File: config.mk
export PLATFORM = asap7
export DESIGN_NAME = exu_oitf_gen
export DESIGN_NICKNAME = d
export VERILOG_FILES = /design/src/rtl/exu_oitf_gen.sv
export SDC_FILE = /design/constraint.sdc
export NUM_CORES = 1
export LEC_CHECK = 0
export ABC_AREA = 0
export BUFFER_PORTS_ARGS = -buffer_cell BUFx2_ASAP7_75t_R
export CAP_MARGIN = 5
export CORE_ASPECT_RATIO = 2
export CORE_MARGIN = 2.5
export CORE_UTILIZATION = 59
export CORNER = TC
export CTS_CLUSTER_DIAMETER = 8
export DETAILED_ROUTE_END_ITERATION = 6
export PLACE_DENSITY = 0.8
export SYNTH_ARGS = -nofsm -noshare
export SYNTH_HDL_FRONTEND = slang
export SYNTH_SLANG_ARGS = --single-unit
File: constraint.sdc
# times in ps, capacitances in fF
create_clock -name clk -period 430 [get_ports clk]
set_input_delay 43 -clock clk [delete_from_list [all_inputs] [get_ports clk]]
set_output_delay 43 -clock clk [all_outputs]
set_load 0.5 [all_outputs]
File: src/rtl/exu_oitf_gen.sv
// Outstanding-instruction tracking FIFO: one entry per in-flight long-pipe instruction,
// in-order retire, RAW/WAW hazard reporting to dispatch, flush and sticky error flag.
module exu_oitf_gen #(
   parameter int unsigned DEPTH   = 4,
   parameter int unsigned PTR_W   = $clog2(DEPTH),
   parameter int unsigned RFIDX_W = 5
) (
   input  logic               clk,
   input  logic               rst_n,

   input  logic               disp_ena,
   output logic               disp_ready,
   output logic [PTR_W-1:0]   disp_ptr,
   input  logic               disp_i_rs1en,
   input  logic               disp_i_rs2en,
   input  logic               disp_i_rdwen,
   input  logic [RFIDX_W-1:0] disp_i_rs1idx,
   input  logic [RFIDX_W-1:0] disp_i_rs2idx,
   input  logic [RFIDX_W-1:0] disp_i_rdidx,
   output logic               oitfrd_match_disprs1,
   output logic               oitfrd_match_disprs2,
   output logic               oitfrd_match_disprd,

   input  logic               ret_ena,
   output logic [PTR_W-1:0]   ret_ptr,
   output logic [RFIDX_W-1:0] ret_rdidx,
   output logic               ret_rdwen,

   input  logic               flush_req,
   output logic               oitf_empty,
   output logic               oitf_full,
   output logic [PTR_W:0]     oitf_count,
   output logic               oitf_err
);

   logic [PTR_W-1:0]   alc_ptr_q, alc_ptr_d, ret_ptr_q, ret_ptr_d;
   logic               alc_flg_q, alc_flg_d, ret_flg_q, ret_flg_d;
   logic [DEPTH-1:0]   vld_q, vld_d;
   logic [DEPTH-1:0]   rdwen_q;
   logic [RFIDX_W-1:0] rdidx_q [DEPTH];
   logic [PTR_W:0]     cnt_q, cnt_d;
   logic               err_q, err_d;

   logic empty, full, alc_fire, ret_fire;
   logic rs1_hit, rs2_hit, rd_hit;

   localparam logic [PTR_W-1:0] LastIdx = PTR_W'(DEPTH - 1);

   assign empty    = (alc_ptr_q == ret_ptr_q) && (alc_flg_q == ret_flg_q);
   assign full     = (alc_ptr_q == ret_ptr_q) && (alc_flg_q != ret_flg_q);
   // Flush overrides both requests; full/empty block their respective side only.
   assign alc_fire = disp_ena && !full && !flush_req;
   assign ret_fire = ret_ena && !empty && !flush_req;

   always_comb begin
      alc_ptr_d = alc_ptr_q;
      alc_flg_d = alc_flg_q;
      ret_ptr_d = ret_ptr_q;
      ret_flg_d = ret_flg_q;
      vld_d     = vld_q;
      cnt_d     = cnt_q;
      err_d     = err_q;
      if (flush_req) begin
         alc_ptr_d = '0;
         alc_flg_d = 1'b0;
         ret_ptr_d = '0;
         ret_flg_d = 1'b0;
         vld_d     = '0;
         cnt_d     = '0;
      end else begin
         if ((disp_ena && full) || (ret_ena && empty)) begin
            err_d = 1'b1;
         end
         if (ret_fire) begin
            vld_d[ret_ptr_q] = 1'b0;
            ret_ptr_d        = ret_ptr_q + 1'b1;
            if (ret_ptr_q == LastIdx) ret_flg_d = ~ret_flg_q;
         end
         if (alc_fire) begin
            vld_d[alc_ptr_q] = 1'b1;
            alc_ptr_d        = alc_ptr_q + 1'b1;
            if (alc_ptr_q == LastIdx) alc_flg_d = ~alc_flg_q;
         end
         unique case ({alc_fire, ret_fire})
            2'b10:   cnt_d = cnt_q + 1'b1;
            2'b01:   cnt_d = cnt_q - 1'b1;
            default: cnt_d = cnt_q;
         endcase
      end
   end

   always_ff @(posedge clk or negedge rst_n) begin
      if (!rst_n) begin
         alc_ptr_q <= '0;
         alc_flg_q <= 1'b0;
         ret_ptr_q <= '0;
         ret_flg_q <= 1'b0;
         vld_q     <= '0;
         cnt_q     <= '0;
         err_q     <= 1'b0;
      end else begin
         alc_ptr_q <= alc_ptr_d;
         alc_flg_q <= alc_flg_d;
         ret_ptr_q <= ret_ptr_d;
         ret_flg_q <= ret_flg_d;
         vld_q     <= vld_d;
         cnt_q     <= cnt_d;
         err_q     <= err_d;
      end
   end

   always_ff @(posedge clk or negedge rst_n) begin
      if (!rst_n) begin
         rdwen_q <= '0;
         for (int unsigned i = 0; i < DEPTH; i++) rdidx_q[i] <= '0;
      end else if (alc_fire) begin
         rdwen_q[alc_ptr_q] <= disp_i_rdwen;
         rdidx_q[alc_ptr_q] <= disp_i_rdidx;
      end
   end

   always_comb begin
      rs1_hit = 1'b0;
      rs2_hit = 1'b0;
      rd_hit  = 1'b0;
      for (int unsigned i = 0; i < DEPTH; i++) begin
         if (vld_q[i] && rdwen_q[i]) begin
            if (rdidx_q[i] == disp_i_rs1idx) rs1_hit = 1'b1;
            if (rdidx_q[i] == disp_i_rs2idx) rs2_hit = 1'b1;
            if (rdidx_q[i] == disp_i_rdidx)  rd_hit  = 1'b1;
         end
      end
   end

   // x0 is hardwired zero, so it can never carry a hazard.
   assign oitfrd_match_disprs1 = rs1_hit && disp_i_rs1en && (disp_i_rs1idx != '0);
   assign oitfrd_match_disprs2 = rs2_hit && disp_i_rs2en && (disp_i_rs2idx != '0);
   assign oitfrd_match_disprd  = rd_hit  && disp_i_rdwen && (disp_i_rdidx  != '0);

   assign disp_ready = !full;
   assign disp_ptr   = alc_ptr_q;
   assign ret_ptr    = ret_ptr_q;
   assign ret_rdidx  = vld_q[ret_ptr_q] ? rdidx_q[ret_ptr_q] : '0;
   assign ret_rdwen  = vld_q[ret_ptr_q] && rdwen_q[ret_ptr_q];
   assign oitf_empty = empty;
   assign oitf_full  = full;
   assign oitf_count = cnt_q;
   assign oitf_err   = err_q;

endmodule

==> results.sh, run 1 <==
export IMPL_status="completed"
export IMPL_first_iter_violations=77
export IMPL_max_vdd_ir_drop_mv=1.611
export IMPL_ys_types=34
export IMPL_crit_type="reg -> out"
export IMPL_multi_input_area_sq_um=27.72
export IMPL_ys_warn_count=1
export IMPL_fin_setup_tns_ps=0
export IMPL_worst_setup_path_start_kind="flip-flop"
export IMPL_clkLatencyLatePin_ps=55
export IMPL_fmax_ghz=2.652
export IMPL_cts_buffers_inserted=5
export IMPL_clk_pin_slew_ps=21
export IMPL_dpl_cell_count=486
export IMPL_critPathMaxFanout=13
export IMPL_fin_util_pct=69.18
export IMPL_required_ps=387
export IMPL_ant_nets=0
export IMPL_grt_pass1_wl_mm=1.720
export IMPL_rsz0062_at_grt="no"
export IMPL_worst_slack_ps=52.91
export IMPL_drt_wl_total_mm=1.164
export IMPL_gp_congestion=0.6141
export IMPL_cts_resized=0
export IMPL_dieWidth_microns=11.23
export IMPL_grt_overflow=0
export IMPL_n_fill_cell=453
export IMPL_final_max_slew_viol_count=0
export IMPL_post_cts_setup_buffer_count=0
export IMPL_yosysMostFrequentCell="NAND2x1"
export IMPL_core_area_sq_um=74.80
export IMPL_synth_seq_cells=38
export IMPL_synthTopCellsByCount="40 x NAND2x1, 38 x DFFASRHQNx1, 38 x XOR2x2, 33 x OA21x2, 31 x INVx1"
export IMPL_grt_max_degree=39
export IMPL_pin_count=43
export IMPL_hp_class="in -> reg"
export IMPL_preCtsSetupSlack_ps=75.77
export IMPL_stdcell_count=492
export IMPL_synth_top_area_cell="DFFASRHQNx1"
export IMPL_cts_sinks=38
export IMPL_die_area_sq_um=196.2
export IMPL_final_min_clock_period_ps=377.1
export IMPL_syn2layout_area_growth_pct=12.85
export IMPL_worstPathArrival_ps=334
export IMPL_fin_skew_ps=2.897
export IMPL_dp_hpwl_microns=924.1
export IMPL_layout_nets=427
export IMPL_leakage_nw=37.61
export IMPL_htree_levels=2
export IMPL_layout_worst_path_cycle_share_pct=87.70
export IMPL_grt_pass1_vias=3229
export IMPL_wl_per_cell_microns=2.366
export IMPL_yosysSeqAreaShare_pct=31.41
export IMPL_slew_headroom_pct=44.10
export IMPL_synth_top_cells_by_area="DFFASRHQNx1 31%, XOR2x2 13%, NAND2x1 7.6%"
export IMPL_clk_path_buf_depth=2
export IMPL_row_count=45
export IMPL_p_per_area_nw_per_um2=7389
export IMPL_hold_viol_final=0
export IMPL_avgSynthCellArea_sq_um=0.1345
export IMPL_worstSetupEndpointType="output pin"
export IMPL_clockRootBuffer="BUFx4"
export IMPL_drc=0
export IMPL_first_pass_iters=4
export IMPL_route_vias_total=3398
export IMPL_initial_core_util_pct=61.31
export IMPL_regArea_sq_um=14.41
export IMPL_hold_buffers=0
export IMPL_tritoncts="done"
export IMPL_antenna_cells=0
export IMPL_async_flop_share_pct=100.0
export IMPL_io_buffers=42
export IMPL_cap_viol_max_count=0
export IMPL_die_height_microns=17.47
export IMPL_synth_cells=341
export IMPL_via_per_inst=6.907
export IMPL_synth_top_area_share_pct=31.41
export IMPL_worst_pin_slew_ps=178.9
export IMPL_drive_gt1_share_pct=44.03
export IMPL_syn_area_sq_um=45.85
export IMPL_ys_flop_type="DFFASRHQNx1"
export IMPL_setup_viol_count_final=0
export IMPL_grt_usage_pct=7.115
[routing by layer]
| layer | global-route usage, % | wire, microns | part of all wire (%) |
|---|---|---|---|
| M7 | 0 | 0 | 0 |
| M6 | 0 | 0 | 0 |
| M5 | 2.646 | 46 | 4.0 |
| M4 | 2.984 | 131 | 11 |
| M3 | 17.34 | 669 | 57 |
| M2 | 11.02 | 317 | 27 |
[power breakdown]
part            total, W  leakage (nW)  switching, W  internal [W]
Clock          0.0000607         0.836     0.0000318     0.0000289
Combinational   0.000171          30.2     0.0000655      0.000106
Sequential      0.000150          6.58     0.0000394      0.000111
[worst max-delay path: stages, from the launching register on]
cell	delay, ps
DFFASRHQNx1	70
BUFx3	36
INVx1	34
OA211x2	52
AO21x1	38
OA21x2	28
BUFx2	19
[worst paths after layout]
check                            start  cells after the start       endpoint  slack [ps]
max                         ret_ptr[0]                      6      ret_rdwen          53
min                          flush_req                      2       vld_q[0]           4
max reg2reg                disp_ptr[0]                      8  oitf_count[2]          80
min reg2reg                   oitf_err                      2       oitf_err          78
max in group asynchronous        rst_n                      1     rdidx_q[6]         376
min in group asynchronous        rst_n                      1    rdidx_q[19]          11
[kinds of logic (layout without fill, tap and decap cells)]
group           Yosys count  after routing  share of synthesized area, %
xor+xnor                 52             52                         18.25
buf+inv                  58             82                         8.045
compound gates           87             87                         20.86
flops                    38             38                         31.41
other cells               1             38                       0.09539
fa+ha+maj                 1              1                        0.4452
simple gates            104            104                         20.89
[state kept, by name, summed over array words and instances, names as in the netlist]
register    cells
oitf_err        1
ret_ptr         2
ret_flg_q       1
rdwen_q         4
oitf_count      3
alc_flg_q       1
disp_ptr        2
rdidx_q        20
vld_q           4
[layout make-up]
type	instances	share of cell area [%]
multi-input cells	244	53.56
repair buffers	44	6.255
clock buffers	6	1.324
well taps	90	5.072
tie cells	38	3.212
inverters	32	2.733
flip-flops and latches	38	27.84
[placed cells by master, fill, tap and decap left out, types with 3 or more instances in the layout]
master,count
AND2x2,10
AND3x1,13
AND4x1,6
AND5x1,4
AO21x1,16
AOI22x1,4
BUFx2,42
BUFx4,5
DFFASRHQNx1,38
INVx1,31
NAND2x1,40
NOR2x1,7
OA211x2,21
OA21x2,33
OR2x2,7
OR3x1,3
OR4x1,8
OR5x1,3
TIEHIx1,38
XNOR2x2,12
XOR2x2,38
[stage by stage]
stage                     hold slack (ps)  area [sq um]  total power, W
after floorplan                     21.84         47.47       0.0002964
after global placement              63.64         51.06       0.0003198
after detailed placement            64.97         51.06       0.0003224
after CTS                           2.460         51.74       0.0003818
after global routing               0.2791         51.74       0.0003939
final                               3.995         51.74       0.0003823
Note: power is estimated with default switching activity, not from simulation.
==> run 2, diff against run 1 <==
--- a/config.mk
+++ b/config.mk
@@ -10,11 +10,11 @@
 export CAP_MARGIN = 5
 export CORE_ASPECT_RATIO = 2
 export CORE_MARGIN = 2.5
-export CORE_UTILIZATION = 59
+export CORE_UTILIZATION = 48
 export CORNER = TC
 export CTS_CLUSTER_DIAMETER = 8
 export DETAILED_ROUTE_END_ITERATION = 6
-export PLACE_DENSITY = 0.8
+export PLACE_DENSITY = 0.67
 export SYNTH_ARGS = -nofsm -noshare
 export SYNTH_HDL_FRONTEND = slang
 export SYNTH_SLANG_ARGS = --single-unit
==> results.sh, run 2 (synthesis gave the netlist of run 1 again) <==
export IMPL_drt_wl_total_mm=1.160
export IMPL_die_height_microns=18.82
export IMPL_htree_levels=2
export IMPL_ant_nets=0
export IMPL_worst_pin_slew_ps=184.6
export IMPL_timing_rr_end="oitf_count[2]"
export IMPL_fin_setup_tns_ps=0
export IMPL_first_iter_violations=105
export IMPL_required_ps=387
export IMPL_cap_viol_max_count=0
export IMPL_die_area_sq_um=224.2
export IMPL_p_switching_w=0.0001385
export IMPL_first_pass_iters=4
export IMPL_row_count=50
export IMPL_crit_start="rdidx_q[17]"
export IMPL_via_per_inst=6.744
export IMPL_cts_buffers_inserted=5
export IMPL_worstPathArrival_ps=333
export IMPL_dp_hpwl_microns=909.7
export IMPL_cts_sinks=38
export IMPL_critPathMaxFanout=7
export IMPL_post_cts_setup_buffer_count=0
export IMPL_route_vias_total=3399
export IMPL_worstSetupEndpointType="output pin"
export IMPL_layout_nets=427
export IMPL_crit_slowest_cell="DFFASRHQNx1"
export IMPL_tritoncts="done"
export IMPL_grt_usage_pct=6.212
export IMPL_pin_count=43
export IMPL_clockRootBuffer="BUFx4"
export IMPL_leakage_nw=37.99
export IMPL_drive_gt1_share_pct=44.31
export IMPL_mostFrequentLayoutCells="43 x BUFx2, 40 x NAND2x1, 38 x XOR2x2, 38 x DFFASRHQNx1, 38 x TIEHIx1"
export IMPL_pwr_share_seq_pct=37.9
export IMPL_worst_setup_path_start_kind="flip-flop"
export IMPL_dieWidth_microns=11.91
export IMPL_wl_per_cell_microns=2.302
export IMPL_grt_pass1_vias=3084
export IMPL_final_min_clock_period_ps=375.6
export IMPL_clk_path_buf_depth=2
export IMPL_io_buffers=42
export IMPL_rsz0062_at_grt="no"
export IMPL_cts_resized=0
export IMPL_dpl_cell_count=496
export IMPL_crit_type="reg -> out"
export IMPL_p_sw_share_pct=35.00
export IMPL_largest_reg_flops=20
export IMPL_intPower_w=0.0002573
export IMPL_core_area_sq_um=92.58
export IMPL_grt_pass1_wl_mm=1.741
export IMPL_worstPathCellList="XOR2x2 -> OA211x2 -> AND5x1 -> OR4x1 -> AND3x1 -> BUFx2"
export IMPL_gp_congestion=0.5818
export IMPL_layout_worst_path_cycle_share_pct=87.36
export IMPL_top_regs="rdidx_q (20), rdwen_q (4), vld_q (4)"
export IMPL_grt_max_degree=39
export IMPL_critPathMaxStageDelay_ps=92
export IMPL_drc=0
export IMPL_clkLatencyLatePin_ps=56
export IMPL_status="completed"
export IMPL_combinationalPowerShare_pct=43.1
export IMPL_hold_viol_final=0
export IMPL_initial_core_util_pct=49.53
export IMPL_endpoint="oitfrd_match_disprd"
export IMPL_max_vdd_ir_drop_mv=1.744
export IMPL_p_per_area_nw_per_um2=7567
export IMPL_top_register="rdidx_q"
export IMPL_hold_buffers=0
export IMPL_finalPower_w=0.0003958
export IMPL_pwr_share_clk_pct=19.0
export IMPL_hp_class="in -> reg"
export IMPL_grt_overflow=0
export IMPL_final_max_slew_viol_count=0
export IMPL_slew_headroom_pct=42.31
export IMPL_setup_viol_count_final=0
export IMPL_stdcell_count=504
export IMPL_fmax_ghz=2.662
export IMPL_ff2ff_path_depth=7
export IMPL_antenna_cells=0
export IMPL_rrSetupSlack_ps=80
export IMPL_final_common_cell="BUFx2"
export IMPL_r2r_start="disp_ptr[0]"
export IMPL_syn2layout_area_growth_pct=14.09
export IMPL_fin_skew_ps=3.551
export IMPL_clk_pin_slew_ps=23
run 2: cell count changes in the layout (fill, tap and decap cells not counted):
cell,change
BUFx2,+1
BUFx10,+1
run 2: layout make-up:
cell class                 count  area (sq um)
fill                         539         40.27
multi-input combinational    244         27.72
sequential                    38         14.41
timing repair buffer          44         3.237
tap                          100         2.916
tie                           38         1.662
inverter                      32         1.414
clock buffer                   8        0.9623
run 2: per-layer routing:
| layer | GRT usage [%] | routed length [microns] |
|---|---|---|
| M2 | 11.01 | 348 |
| M3 | 13.86 | 640 |
| M4 | 2.551 | 121 |
| M5 | 2.473 | 50 |
| M6 | 0 | 0 |
| M7 | 0 | 0 |
run 2: critical path, delay by kind of cell, from the launching register on:
kind | cells | cell delay (ps)
buffers and inverters | 1 | 18
AND/OR/NAND/NOR | 3 | 86
AO/OA/AOI/OAI | 1 | 36
XOR/XNOR | 1 | 42
flip-flops | 1 | 92
run 2: worst min path at each step:
stage	cells after the start	to	startpoint
CTS	2	vld_q[0]	flush_req
global route	2	vld_q[0]	flush_req
global placement	2	vld_q[0]	flush_req
floorplan	0	alc_flg_q	rst_n
detailed placement	2	vld_q[0]	flush_req
finish	2	vld_q[0]	flush_req
run 2: stage by stage:
step	worst slack, ps	cell area, sq um	hold WS, ps	utilization, %
after floorplan	108.9	47.47	21.84	-
after detailed placement	75.89	51.35	66.68	55.46
final	54.37	52.31	3.967	56.50
after global routing	42.08	52.31	1.736	56.50
after global placement	82.52	51.35	66.03	55.46
after CTS	51.85	52.31	2.297	56.50
run 2: power by group through the flow:
stage	sequential [W]	clock (W)	combinational [W]
after floorplan	0.000135	0	0.000162
after global placement	0.000152	0	0.000168
final	0.000150	0.0000753	0.000171
after CTS	0.000150	0.0000764	0.000170
after detailed placement	0.000153	0	0.000170
after global routing	0.000152	0.0000797	0.000178
==> run 3, diff against run 2 <==
--- a/config.mk
+++ b/config.mk
@@ -10,11 +10,11 @@
 export CAP_MARGIN = 5
 export CORE_ASPECT_RATIO = 2
 export CORE_MARGIN = 2.5
-export CORE_UTILIZATION = 48
+export CORE_UTILIZATION = 30
 export CORNER = TC
 export CTS_CLUSTER_DIAMETER = 8
 export DETAILED_ROUTE_END_ITERATION = 6
-export PLACE_DENSITY = 0.67
+export SKIP_LAST_GASP = 1
 export SYNTH_ARGS = -nofsm -noshare
 export SYNTH_HDL_FRONTEND = slang
 export SYNTH_SLANG_ARGS = --single-unit
==> results.sh, run 3 (synthesis gave the netlist of run 1 again) <==
export IMPL_finalPower_w=0.0003821
export IMPL_syn2layout_area_growth_pct=15.23
export IMPL_worst_setup_path_start_kind="flip-flop"
export IMPL_first_pass_iters=3
export IMPL_busiest_layer="M3"
export IMPL_finalInstanceArea_sq_um=52.84
export IMPL_die_height_microns=22.48
export IMPL_m4_usage_pct=1.590
export IMPL_io_buffers=42
export IMPL_mostFrequentLayoutCells="43 x BUFx2, 40 x NAND2x1, 38 x XOR2x2, 38 x DFFASRHQNx1, 38 x TIEHIx1"
export IMPL_gp_congestion=0.5876
export IMPL_grt_max_degree=39
export IMPL_worstPathCellList="INVx1 -> OA211x2 -> AO21x1 -> OA21x2 -> BUFx2"
export IMPL_fin_util_pct=35.17
export IMPL_fmax_ghz=2.554
export IMPL_n_fill_cell=768
export IMPL_pin_count=43
export IMPL_required_ps=387
export IMPL_clkLatencyLatePin_ps=56
export IMPL_r2r_start="ret_ptr[0]"
export IMPL_clk_pin_slew_ps=22
export IMPL_top_register="rdidx_q"
export IMPL_ant_nets=0
export IMPL_drt_wl_total_mm=1.197
export IMPL_gr_usage_m3_pct=9.879
export IMPL_grt_usage_pct=4.678
export IMPL_critPathMaxStageDelay_ps=99
export IMPL_clockRootBuffer="BUFx4"
export IMPL_layout_worst_path_cycle_share_pct=91.06
export IMPL_final_max_slew_viol_count=0
export IMPL_wl_m3_microns=618
export IMPL_largest_reg_flops=20
export IMPL_status="completed"
export IMPL_grt_pass1_wl_mm=1.789
export IMPL_worstPathArrival_ps=349
export IMPL_dieWidth_microns=13.74
export IMPL_m2_length_microns=400
export IMPL_placed_cell_area_sq_um=52.08
export IMPL_wl_per_cell_microns=2.258
export IMPL_fin_setup_tns_ps=0
export IMPL_hp_class="in -> async"
export IMPL_worstSetupEndpointType="output pin"
export IMPL_initial_core_util_pct=30.52
export IMPL_antenna_cells=0
export IMPL_cts_sinks=38
export IMPL_clk_path_buf_depth=2
export IMPL_crit_slowest_cell="DFFASRHQNx1"
export IMPL_final_min_clock_period_ps=391.6
export IMPL_core_area_sq_um=150.2
export IMPL_layout_nets=427
export IMPL_drc=0
export IMPL_rsz0062_at_grt="no"
export IMPL_hold_slack_ps=9.849
export IMPL_cts_buffers_inserted=5
export IMPL_dp_hpwl_microns=942.9
export IMPL_row_count=64
export IMPL_final_common_cell="BUFx2"
export IMPL_tritoncts="done"
export IMPL_crit_start="ret_ptr[0]"
export IMPL_crit_type="reg -> out"
export IMPL_setup_viol_count_final=0
export IMPL_hold_viol_final=0
export IMPL_die_area_sq_um=309.0
export IMPL_slew_headroom_pct=44.40
export IMPL_max_vdd_ir_drop_mv=1.565
export IMPL_dr_wl_m4_microns=99
export IMPL_first_iter_violations=94
export IMPL_p_per_area_nw_per_um2=7231
export IMPL_grt_overflow=0
export IMPL_route_vias_total=3322
export IMPL_m2_usage_pct=8.499
export IMPL_top_regs="rdidx_q (20), rdwen_q (4), vld_q (4)"
export IMPL_grt_pass1_vias=3115
export IMPL_cts_resized=0
export IMPL_cap_viol_max_count=0
export IMPL_leakage_nw=37.52
export IMPL_drive_gt1_share_pct=44.03
export IMPL_critPathMaxFanout=14
export IMPL_fin_skew_ps=3.030
export IMPL_worst_pin_slew_ps=177.9
export IMPL_via_per_inst=6.268
export IMPL_htree_levels=2
run 3: changes by cell type in the layout (fill, tap and decap cells not counted):
cell | previous run | this run
BUFx10 | 1 | 0
BUFx3 | 2 | 1
run 3: stage by stage:
stage               setup WS [ps]  cells
global route                21.88    530
finish                      38.45    530
detailed placement          64.34    523
CTS                         37.69    530
floorplan                   108.9    378
global placement            71.52    523
run 3: worst max-delay path: cells and delay by family (launching register included):
| family | cells | cell delay, ps |
|---|---|---|
| buf+inv | 2 | 71 |
| flops | 1 | 99 |
| compound gates | 3 | 120 |
run 3: report_power, final:
part            total, W  internal [W]  switching, W
combinational   0.000168      0.000105     0.0000624
clock          0.0000614     0.0000289     0.0000325
sequential      0.000153      0.000111     0.0000419
run 3: area by class of cell:
type	instances	area, sq um	area share [%]
tie cells	38	1.662	3.146
multi-input cells	244	27.72	52.46
repair buffers	44	3.222	6.098
clock buffers	6	0.6853	1.297
well taps	128	3.732	7.064
flip-flops and latches	38	14.41	27.26
inverters	32	1.414	2.677
run 3: timing repair:
action,in CTS,in global routing
hold buffers,1,0
setup buffers,0,0
setup endpoints to repair,0,0
endpoints found under the hold margin,1,0
run 3: path summary, 6_finish.rpt:
path	endpoint	slack, ps	depth (start not counted)
min reg2reg	oitf_err	73	2
min	rdidx_q[1]	10	1
min in group clk	rdwen_q[3]	16	2
max	ret_rdwen	38	5
max in group asynchronous	rdidx_q[6]	377	1
max reg2reg	oitf_count[2]	58	8
run 3: routing by layer:
| metal | vias up | part of all wire (%) |
|---|---|---|
| M3 | 162 | 52 |
| M4 | 41 | 8.3 |
| M5 | 0 | 6.5 |
| M1 | 1241 | - |
| M6 | 0 | 0 |
| M7 | - | 0 |
| M2 | 1878 | 33 |
